`config.mk`:
```
export PLATFORM = ihp-sg13g2
export DESIGN_NAME = uart_tx_serializer
export DESIGN_NICKNAME = d
export VERILOG_FILES = /design/src/rtl/uart_pkg.sv /design/src/rtl/uart_tx_serializer.sv
export SDC_FILE = /design/constraint.sdc
export NUM_CORES = 1
export LEC_CHECK = 0
export BUFFER_PORTS_ARGS = -buffer_cell sg13g2_buf_4
export CORE_MARGIN = 20
export CORE_UTILIZATION = 45
export CTS_BUF_LIST = sg13g2_buf_8 sg13g2_buf_16
export DETAILED_ROUTE_END_ITERATION = 8
export PLACE_DENSITY = 0.68
export SLEW_MARGIN = 5
export SYNTH_ARGS = -nofsm -noshare
export SYNTH_HDL_FRONTEND = slang
export SYNTH_SLANG_ARGS = --single-unit
```
`constraint.sdc`:
```
create_clock -name i_clock -period 1 [get_ports i_clock]
set_input_delay 0.05 -clock i_clock [delete_from_list [all_inputs] [get_ports i_clock]]
set_output_delay 0.05 -clock i_clock [all_outputs]
set_load 0.02 [all_outputs]
```
`src/rtl/uart_pkg.sv`:
```
// Shared UART definitions: transmitter FSM states, parity modes and default bit timing
// used by both the TX and RX paths.
package uart_pkg;

    typedef enum logic [2:0] {
        StIdle,
        StStart,
        StData,
        StParity,
        StStop
    } uart_state_e;

    localparam int unsigned PAR_NONE = 0;
    localparam int unsigned PAR_EVEN = 1;
    localparam int unsigned PAR_ODD  = 2;

    localparam int unsigned DEFAULT_OVERSAMPLE = 16;
    localparam int unsigned DEFAULT_SB_TICK    = 16;

    function automatic int unsigned max_u(input int unsigned a, input int unsigned b);
        return (a > b) ? a : b;
    endfunction

endpackage

```
`src/rtl/uart_tx_serializer.sv`:
```
// UART transmitter: pops bytes from a show-ahead FIFO and shifts them out as
// start, LSB-first data, optional parity and stop, timed by an oversampling tick.
module uart_tx_serializer
    import uart_pkg::*;
#(
    parameter int unsigned DATA_BITS  = 8,
    parameter int unsigned OVERSAMPLE = DEFAULT_OVERSAMPLE,
    parameter int unsigned SB_TICK    = DEFAULT_SB_TICK,
    parameter int unsigned PARITY     = PAR_NONE
) (
    input  logic                 i_clock,
    input  logic                 i_reset_n,
    input  logic                 i_tick,
    input  logic                 i_fifo_empty,
    input  logic [DATA_BITS-1:0] i_fifo_data,
    output logic                 o_fifo_read,
    output logic                 o_tx,
    output logic                 o_busy,
    output logic                 o_done
);

    localparam int unsigned TickMax = max_u(OVERSAMPLE, SB_TICK);
    localparam int unsigned TickW   = (TickMax > 1) ? $clog2(TickMax) : 1;
    localparam int unsigned BitW    = $clog2(DATA_BITS + 1);

    localparam logic [TickW-1:0] OsLast  = TickW'(OVERSAMPLE - 1);
    localparam logic [TickW-1:0] SbLast  = TickW'(SB_TICK - 1);
    localparam logic [BitW-1:0]  BitLast = BitW'(DATA_BITS - 1);

    uart_state_e          state_q, state_d;
    logic [TickW-1:0]     tick_cnt_q, tick_cnt_d;
    logic [BitW-1:0]      bit_cnt_q, bit_cnt_d;
    logic [DATA_BITS-1:0] shift_q, shift_d;
    logic                 par_q, par_d;
    logic                 tx_q, tx_d;
    logic                 read_q, read_d;
    logic                 busy_q, busy_d;
    logic                 done_q, done_d;

    always_comb begin
        state_d    = state_q;
        tick_cnt_d = tick_cnt_q;
        bit_cnt_d  = bit_cnt_q;
        shift_d    = shift_q;
        par_d      = par_q;
        tx_d       = tx_q;
        read_d     = 1'b0;
        done_d     = 1'b0;

        unique case (state_q)
            StIdle: begin
                tx_d = 1'b1;
                if (!i_fifo_empty) begin
                    shift_d    = i_fifo_data;
                    read_d     = 1'b1;
                    tx_d       = 1'b0;
                    tick_cnt_d = '0;
                    bit_cnt_d  = '0;
                    par_d      = 1'b0;
                    state_d    = StStart;
                end
            end

            StStart: begin
                if (i_tick) begin
                    if (tick_cnt_q == OsLast) begin
                        tick_cnt_d = '0;
                        bit_cnt_d  = '0;
                        tx_d       = shift_q[0];
                        state_d    = StData;
                    end else begin
                        tick_cnt_d = tick_cnt_q + TickW'(1);
                    end
                end
            end

            StData: begin
                if (i_tick) begin
                    if (tick_cnt_q == OsLast) begin
                        tick_cnt_d = '0;
                        shift_d    = shift_q >> 1;
                        par_d      = par_q ^ shift_q[0];
                        bit_cnt_d  = bit_cnt_q + BitW'(1);
                        if (bit_cnt_q == BitLast) begin
                            if (PARITY != PAR_NONE) begin
                                // par_d now covers every data bit; odd mode inverts it
                                tx_d    = (PARITY == PAR_ODD) ? ~par_d : par_d;
                                state_d = StParity;
                            end else begin
                                tx_d    = 1'b1;
                                state_d = StStop;
                            end
                        end else begin
                            tx_d = shift_d[0];
                        end
                    end else begin
                        tick_cnt_d = tick_cnt_q + TickW'(1);
                    end
                end
            end

            StParity: begin
                if (i_tick) begin
                    if (tick_cnt_q == OsLast) begin
                        tick_cnt_d = '0;
                        tx_d       = 1'b1;
                        state_d    = StStop;
                    end else begin
                        tick_cnt_d = tick_cnt_q + TickW'(1);
                    end
                end
            end

            StStop: begin
                tx_d = 1'b1;
                if (i_tick) begin
                    if (tick_cnt_q == SbLast) begin
                        tick_cnt_d = '0;
                        done_d     = 1'b1;
                        state_d    = StIdle;
                    end else begin
                        tick_cnt_d = tick_cnt_q + TickW'(1);
                    end
                end
            end

            default: begin
                tx_d    = 1'b1;
                state_d = StIdle;
            end
        endcase

        busy_d = (state_d != StIdle);
    end

    always_ff @(posedge i_clock or negedge i_reset_n) begin
        if (!i_reset_n) begin
            state_q    <= StIdle;
            tick_cnt_q <= '0;
            bit_cnt_q  <= '0;
            shift_q    <= '0;
            par_q      <= 1'b0;
            tx_q       <= 1'b1;
            read_q     <= 1'b0;
            busy_q     <= 1'b0;
            done_q     <= 1'b0;
        end else begin
            state_q    <= state_d;
            tick_cnt_q <= tick_cnt_d;
            bit_cnt_q  <= bit_cnt_d;
            shift_q    <= shift_d;
            par_q      <= par_d;
            tx_q       <= tx_d;
            read_q     <= read_d;
            busy_q     <= busy_d;
            done_q     <= done_d;
        end
    end

    assign o_tx        = tx_q;
    assign o_fifo_read = read_q;
    assign o_busy      = busy_q;
    assign o_done      = done_q;

endmodule
```
==> run metrics, run 1 <==
outcome finished clean; Critical Path Max Stage Delay 230 ps; initial core utilization 47.7%; endpoint type of the worst setup path flip-flop; period utilization 94.7%; Rows 18; total of warnings raised by yosys 1; P_leak 147 nW; via count 1022; Crit-path slowest cell and4_2; final number of setup-violating endpoints 0; worst clock skew 2.90 ps; WL/cell 23.4 µm; io pins 16; CP Cell Sequence and4_2, nand3_1, a21oi_1, a22oi_1; Synth Net Count 143; largest net degree at the start of global routing 9; First-pass DRT Iterations 4; Arr. time, crit path 960 ps; Seq cells post-synth 23; share of layout cells above drive strength 1 a little under a quarter; Area growth, synth to finish 19.8%; Max IR drop VDD 0.0118 V; top post-synthesis cells by count 23 x dfrbpq_1, 17 x mux2_1, 12 x a21oi_1; vias in the first global route 1081; Tap Count 0; Iter 0 DRT Violations 63; Num CTS Buffers 5; Final Power between 3 and 4 mW; Synth area leader dfrbpq_1; post-synthesis instance area 0.00232 mm²; CP required 1010 ps; hpwl dp 2970 µm; setup TNS 0 ps; critical path class flip-flop to flip-flop; dominant cells by area after synthesis dfrbpq_1 49%, mux2_1 13%, a21oi_1 4.7%; Worst Setup Start Kind flip-flop; GPL Wtd Cong 0.484; Worst-path clk slew 30 ps; number of routed nets with antenna violations 0; Global Route Usage Sum 4.68%; CTS Root Cell buf_8; global route hottest layer Metal2; Die W about 110 µm; Metal2 GRT Util 12.3%; CTS H-tree lvls 2; final WL 3910 µm; pre-CTS setup slack -6.64 ps; Hold Fails Final Rpt 0; antenna violations before repair 0; Die ar. 0.0125 mm²; Hold Worst Slack about 66 ps; nets 180; Slew HR 89.7%; worst setup margin 53.3 ps; fmax between 1000 and 1500 MHz; sequential area share after synthesis approximately half; TritonCTS clock tree built; port bufs 15; Pwr per Cell Area 1260 mW/mm²; Die Height 112 µm; clk sinks 23; GR Layer Usage Metal4 0%; Synth top area share 48.6%; Post-Route Utilization 57.1%; GR Util Metal3 7.13%; Worst-Skew Late Latency about 140 ps; worst-margin pin slew 257 ps; first-pass GRT wire length 6340 µm; via/cell ratio 6.12; most frequently used flop master after synthesis dfrbpq_1; Yosys cell types 30; Worst Path Max Fanout 4; Final Max Slew Viols 0; Final min period 947 ps; Worst Hold Class input port to flip-flop; syn_area_per_cell 17.7 µm²; Core Region 0.00487 mm²; grt total ovfl 0; max-fanout violation count 0; RSZ-0062 raised after global routing yes; number of max-cap violations 0; Clock Tree Buf Depth 2; Post-CTS Hold Fix Bufs 0; Synth Instances 131; most numerous cell in the Yosys netlist dfrbpq_1; drc violations 0; n_diodes 0
## cells in the final DEF (no fill, tap or decap), types with 2 or more instances in the layout
cell	instances
inv_1	7
a21oi_1	12
nand2_1	8
buf_4	15
and3_1	2
nand3_1	4
nor3_1	4
o21ai_1	11
dfrbpq_2	2
nor4_1	2
nand2b_1	4
a21o_1	3
buf_8	7
nor2_2	3
and2_1	3
buf_1	17
nor2b_1	4
mux2_1	17
buf_2	3
and3_2	2
nor2_1	5
dfrbpq_1	21
a22oi_1	2
## what timing repair did
action                                  CTS  global route
endpoints found under the setup margin    8            19
setup buffers                             1             3
hold endpoints to repair                  0             0
pin swaps                                 0             2
gates resized for setup                   1             7
## layer usage
layer | vias to the layer above | wire [µm]
Metal1 | 553 | -
Metal2 | 443 | 2170
Metal3 | 26 | 1600
Metal4 | 0 | 142
Metal5 | - | 0
## sequential cells by signal (all words and copies together), names as in the netlist
register and flops:
o_fifo_read 1, bit_cnt_q 4, shift_q 8, o_done 1, o_busy 1, o_tx 1, tick_cnt_q 4, state_q 3
## path summary, 6_finish.rpt
path	from	endpoint	slack, ps	cells past startpoint
hold / removal	i_fifo_empty	o_fifo_read$_DFF_PN0_	70	2
hold reg to reg	state_q[2]$_DFF_PN0_	state_q[1]$_DFF_PN0_	310	1
max in group asynchronous	i_reset_n	bit_cnt_q[0]$_DFFE_PN0P_	580	2
min in group asynchronous	i_reset_n	shift_q[4]$_DFFE_PN0P_	100	1
setup reg to reg	tick_cnt_q[2]$_DFFE_PN0P_	bit_cnt_q[3]$_DFFE_PN0P_	50	4
setup / recovery	tick_cnt_q[2]$_DFFE_PN0P_	bit_cnt_q[3]$_DFFE_PN0P_	50	4
## metrics by stage
step                      cell area [µm²]  instances
after CTS                            2740        164
after floorplan                      2320        131
after detailed placement             2590        157
after global placement               2590        157
after global routing                 2780        167
final                                2780        167
## cells by family (layout without fill, tap and decap cells)
| kind of cell | Yosys count | in the layout | synth area share, % |
|---|---|---|---|
| AOI/OAI and AO/OA | 30 | 30 | 12.8 |
| DFF | 23 | 23 | 48.6 |
| muxes | 17 | 17 | 13.3 |
| buffers and inverters | 13 | 49 | 5.47 |
| xor gates and xnor gates | 1 | 1 | 0.626 |
| and+or+nand+nor | 47 | 47 | 19.2 |
## power by group
part           switching [mW]  internal [mW]
registers               0.174           1.74
logic                   0.476          0.530
clock network           0.227          0.372
total                   0.876           2.64
## worst max-delay path, delay by kind of cell, from the launching register on
kind / cells / cell delay, ps
and+or+nand+nor: 2 / 350
DFF: 1 / 200
AOI/OAI and AO/OA: 2 / 270
## area by class of cell
class                   instances  area [µm²]
inverters                       6        32.7
repair buffers                 37         415
fillers                       274        2090
clock inverters                 1        5.44
flip-flops and latches         23        1130
clock buffers                   5         118
multi-input cells              95        1080
(Power assumes the default switching activity.)
==> run 2, diff against run 1 <==
- ABC_AREA: unset -> 1
==> run metrics, run 2 <==
via count 1182 (was 1022); top post-synthesis cells by count 37 x nand2_1, 23 x dfrbpq_1, 22 x inv_1 (was 23 x dfrbpq_1, 17 x mux2_1, 12 x a21oi_1); Worst R2R Setup Slack 30 ps (was 50 ps); drc violations 0 (unchanged); Hold Worst Slack 81.6 ps (was 65.6 ps); hpwl dp 3030 µm (was 2970 µm); source of the worst hold timing path i_fifo_data[7] (was i_fifo_empty); initial core utilization 47.0% (was 47.7%); Arr. time, crit path 980 ps (was 960 ps); pre-CTS setup slack -41.1 ps (was -6.64 ps); share of layout cells above drive strength 1 20.8% (was 22.8%); GPL Wtd Cong 0.514 (was 0.484); Synth top area share 49.9% (was 48.6%); most numerous cell in the Yosys netlist nand2_1 (was dfrbpq_1); most frequent cells in the layout 35 x nand2_1, 23 x inv_1, 20 x buf_1 (was 21 x dfrbpq_1, 17 x mux2_1, 17 x buf_1); Int Power 2.32 mW (was 2.64 mW); Synth Net Count 172 (was 143); Hold EP shift_q[7]$_DFFE_PN0P_ (was o_fifo_read$_DFF_PN0_); Hold Path Cell Cnt 3 (was 2); CTS Root Cell buf_8 (unchanged); grt total ovfl 0 (unchanged); endpoint type of the worst setup path flip-flop (unchanged); final WL 3960 µm (was 3910 µm); outcome finished clean (unchanged); period utilization 96.7% (was 94.7%); crit-path leading delay family buffers and inverters (was simple AND/OR/NAND/NOR gates); Layout fillers 282 (was 274); Iter 0 DRT Violations 81 (was 63); worst clock skew 1.19 ps (was 2.90 ps); TritonCTS clock tree built (unchanged); Num CTS Buffers 5 (unchanged); FF+latch area 0.00113 mm² (about the same); WP depth 7 (was 4); Crit-path slowest cell dfrbpq_2 (was and4_2); Clock Tree Buf Depth 2 (unchanged); post-synthesis mux area share 0% (was 13.3%); Slew HR 90.8% (was 89.7%); number of max-cap violations 0 (unchanged); Worst Hold Class input port to flip-flop (unchanged); Worst-Skew Late Latency 140 ps (about the same); commonest non-fill, non-tap cell in the layout nand2_1 (was dfrbpq_1); xor/xnor share of the synthesized area 0.643% (was 0.626%); io pins 16 (unchanged); CP Cell Sequence inv_1, nor3_2, buf_2, buf_8, nor2_1, a21oi_2, o21ai_1 (was and4_2, nand3_1, a21oi_1, a22oi_1); Rows 18 (unchanged); post-synthesis instance area 0.00226 mm² (was 0.00232 mm²); via/cell ratio 5.85 (was 6.12); n_diodes 0 (unchanged); Final Max Slew Viols 0 (unchanged); Combinational Power Share 21.7% (was 28.6%); most frequently used flop master after synthesis dfrbpq_1 (unchanged); net switching power 0.720 mW (was 0.876 mW); Die Height 111 µm (was 112 µm); Area growth, synth to finish 23.0% (was 19.8%); placed cell area 0.00252 mm² (was 0.00259 mm²); Tap Count 0 (unchanged); Worst-path clk slew 30 ps (about the same); setup TNS 0 ps (unchanged); final number of setup-violating endpoints 0 (unchanged); fin area 0.00278 mm² (about the same); port bufs 15 (unchanged); sequential area share after synthesis 49.9% (was 48.6%); Flop pwr share 58.9% (was 54.4%); Critical Path Max Stage Delay 220 ps (was 230 ps); worst setup margin 33.3 ps (was 53.3 ps); clock power share 19.4% (was 17.0%); nets 215 (was 180); clk sinks 23 (unchanged); Seq cells post-synth 23 (unchanged); simple-gate share of the synthesized area 29.3% (was 19.2%); worst-margin pin slew 230 ps (was 257 ps); Die W 111 µm (was 112 µm); largest net degree at the start of global routing 9 (unchanged); Synth Instances 160 (was 131); Yosys cell types 19 (was 30); largest family of logic cells by synthesized area simple AND/OR/NAND/NOR gates (unchanged); Worst Path Max Fanout 8 (was 4); total of warnings raised by yosys 1 (unchanged); Net Sw Frac 23.7% (was 24.9%); Global Route Usage Sum 4.73% (was 4.68%); worst r2r src state_q[1]$_DFF_PN0_ (was tick_cnt_q[2]$_DFFE_PN0P_); Final min period 967 ps (was 947 ps); max reg flops 8 (unchanged); first-pass GRT wire length 6460 µm (was 6340 µm); complex-gate fraction of the synthesized area 11.7% (was 12.8%); antenna violations before repair 0 (unchanged); CP required 1020 ps (was 1010 ps); Core Region 0.00480 mm² (was 0.00487 mm²); Synth area leader dfrbpq_1 (unchanged); critical path class flip-flop to flip-flop (unchanged); RSZ-0062 raised after global routing yes (unchanged); WL/cell 19.6 µm (was 23.4 µm); Die ar. 0.0123 mm² (was 0.0125 mm²); CTS H-tree lvls 2 (unchanged); First-pass DRT Iterations 4 (unchanged); Hold Fails Final Rpt 0 (unchanged); Pwr per Cell Area 1100 mW/mm² (was 1260 mW/mm²); P_leak 140 nW (was 147 nW); fmax 1030 MHz (was 1060 MHz); top flop regs shift_q (8), bit_cnt_q (4), tick_cnt_q (4) (unchanged); number of routed nets with antenna violations 0 (unchanged); Biggest register shift_q (unchanged); vias in the first global route 1097 (was 1081); Max IR drop VDD 0.00512 V (was 0.0118 V); Multi-input gate area 973 µm² (was 0.00108 mm²); Worst Setup Start Kind flip-flop (unchanged); Buf/Inv on CP 3 (was 0); syn_area_per_cell 14.1 µm² (was 17.7 µm²); max-fanout violation count 0 (unchanged); reg-to-reg endpoint shift_q[4]$_DFFE_PN0P_ (was bit_cnt_q[3]$_DFFE_PN0P_); dominant cells by area after synthesis dfrbpq_1 50%, nand2_1 12%, o21ai_1 6.4% (was dfrbpq_1 49%, mux2_1 13%, a21oi_1 4.7%); Reg2Reg Depth 7 (was 4)
run 2: cell types whose count changed after synthesis, sizes merged, moves of 3 or more:
| cell | change |
|---|---|
| and3 | -4 |
| nor4 | -3 |
| nand3 | +5 |
| a21o | -3 |
| nor2 | +11 |
| inv | +17 |
| nor3 | +4 |
| nand2 | +30 |
| nand2b | -4 |
| buf | -4 |
| o21ai | +5 |
| mux2 | -17 |
run 2: per-stage QoR:
| stage | total power [mW] | std cells | utilization (%) |
|---|---|---|---|
| finish | 3.04 | 202 | 57.8 |
| global route | 3.20 | 202 | 57.8 |
| CTS | 3.01 | 195 | 55.5 |
| detailed placement | 2.40 | 186 | 52.4 |
| global placement | 2.36 | 186 | 52.4 |
| floorplan | 2.19 | 160 | - |
run 2: cells by family (layout without fill, tap and decap cells):
family / Yosys count / in the layout
DFF: 23 / 23
xor gates and xnor gates: 1 / 1
and+or+nand+nor: 81 / 81
AOI/OAI and AO/OA: 29 / 29
buffers and inverters: 26 / 68
run 2: layout make-up:
cell class                 instances  share of cell area, %
clock inverter                     1                  0.196
inverter                          23                   4.58
multi-input combinational        111                   35.0
sequential                        23                   40.8
timing repair buffer              39                   15.1
clock buffer                       5                   4.25
run 2: worst max-delay path by stage:
stage	endpoint	start	slack [ps]
final	shift_q[4]$_DFFE_PN0P_	state_q[1]$_DFF_PN0_	30
after global routing	shift_q[2]$_DFFE_PN0P_	state_q[1]$_DFF_PN0_	-60
after CTS	shift_q[4]$_DFFE_PN0P_	state_q[1]$_DFF_PN0_	-5
after detailed placement	shift_q[4]$_DFFE_PN0P_	state_q[1]$_DFF_PN0_	-40
after global placement	o_tx$_DFFE_PN1P_	state_q[0]$_DFF_PN0_	40
after floorplan	shift_q[4]$_DFFE_PN0P_	state_q[1]$_DFF_PN0_	90
run 2: power groups by stage:
stage / clock network (mW) / registers, mW / logic [mW]
6_report: 0.591 / 1.79 / 0.660
4_1_cts: 0.605 / 1.78 / 0.629
2_1_floorplan: 0 / 1.75 / 0.441
3_5_place_dp: 0 / 1.78 / 0.616
5_1_grt: 0.639 / 1.82 / 0.744
3_3_place_gp: 0 / 1.78 / 0.585
run 2: layer usage:
metal   GRT usage (%)  wire, µm
Metal5              0         0
Metal2           11.9      2100
Metal3           7.54      1740
Metal4              0       121
run 2: worst register-to-register path, stage delays in order, from the launching register on:
cell and delay (ps):
dfrbpq_2 220, inv_1 70, nor3_2 150, buf_2 130, buf_8 80, nor2_1 40
a21oi_2 70, o21ai_1 70
run 2: repair_timing:
item | CTS | global route
endpoints found under the setup margin | 4 | 20
gates resized for setup | 1 | 13
setup buffers | 3 | 7
pin swaps | 3 | 3
hold buffers | 0 | 0
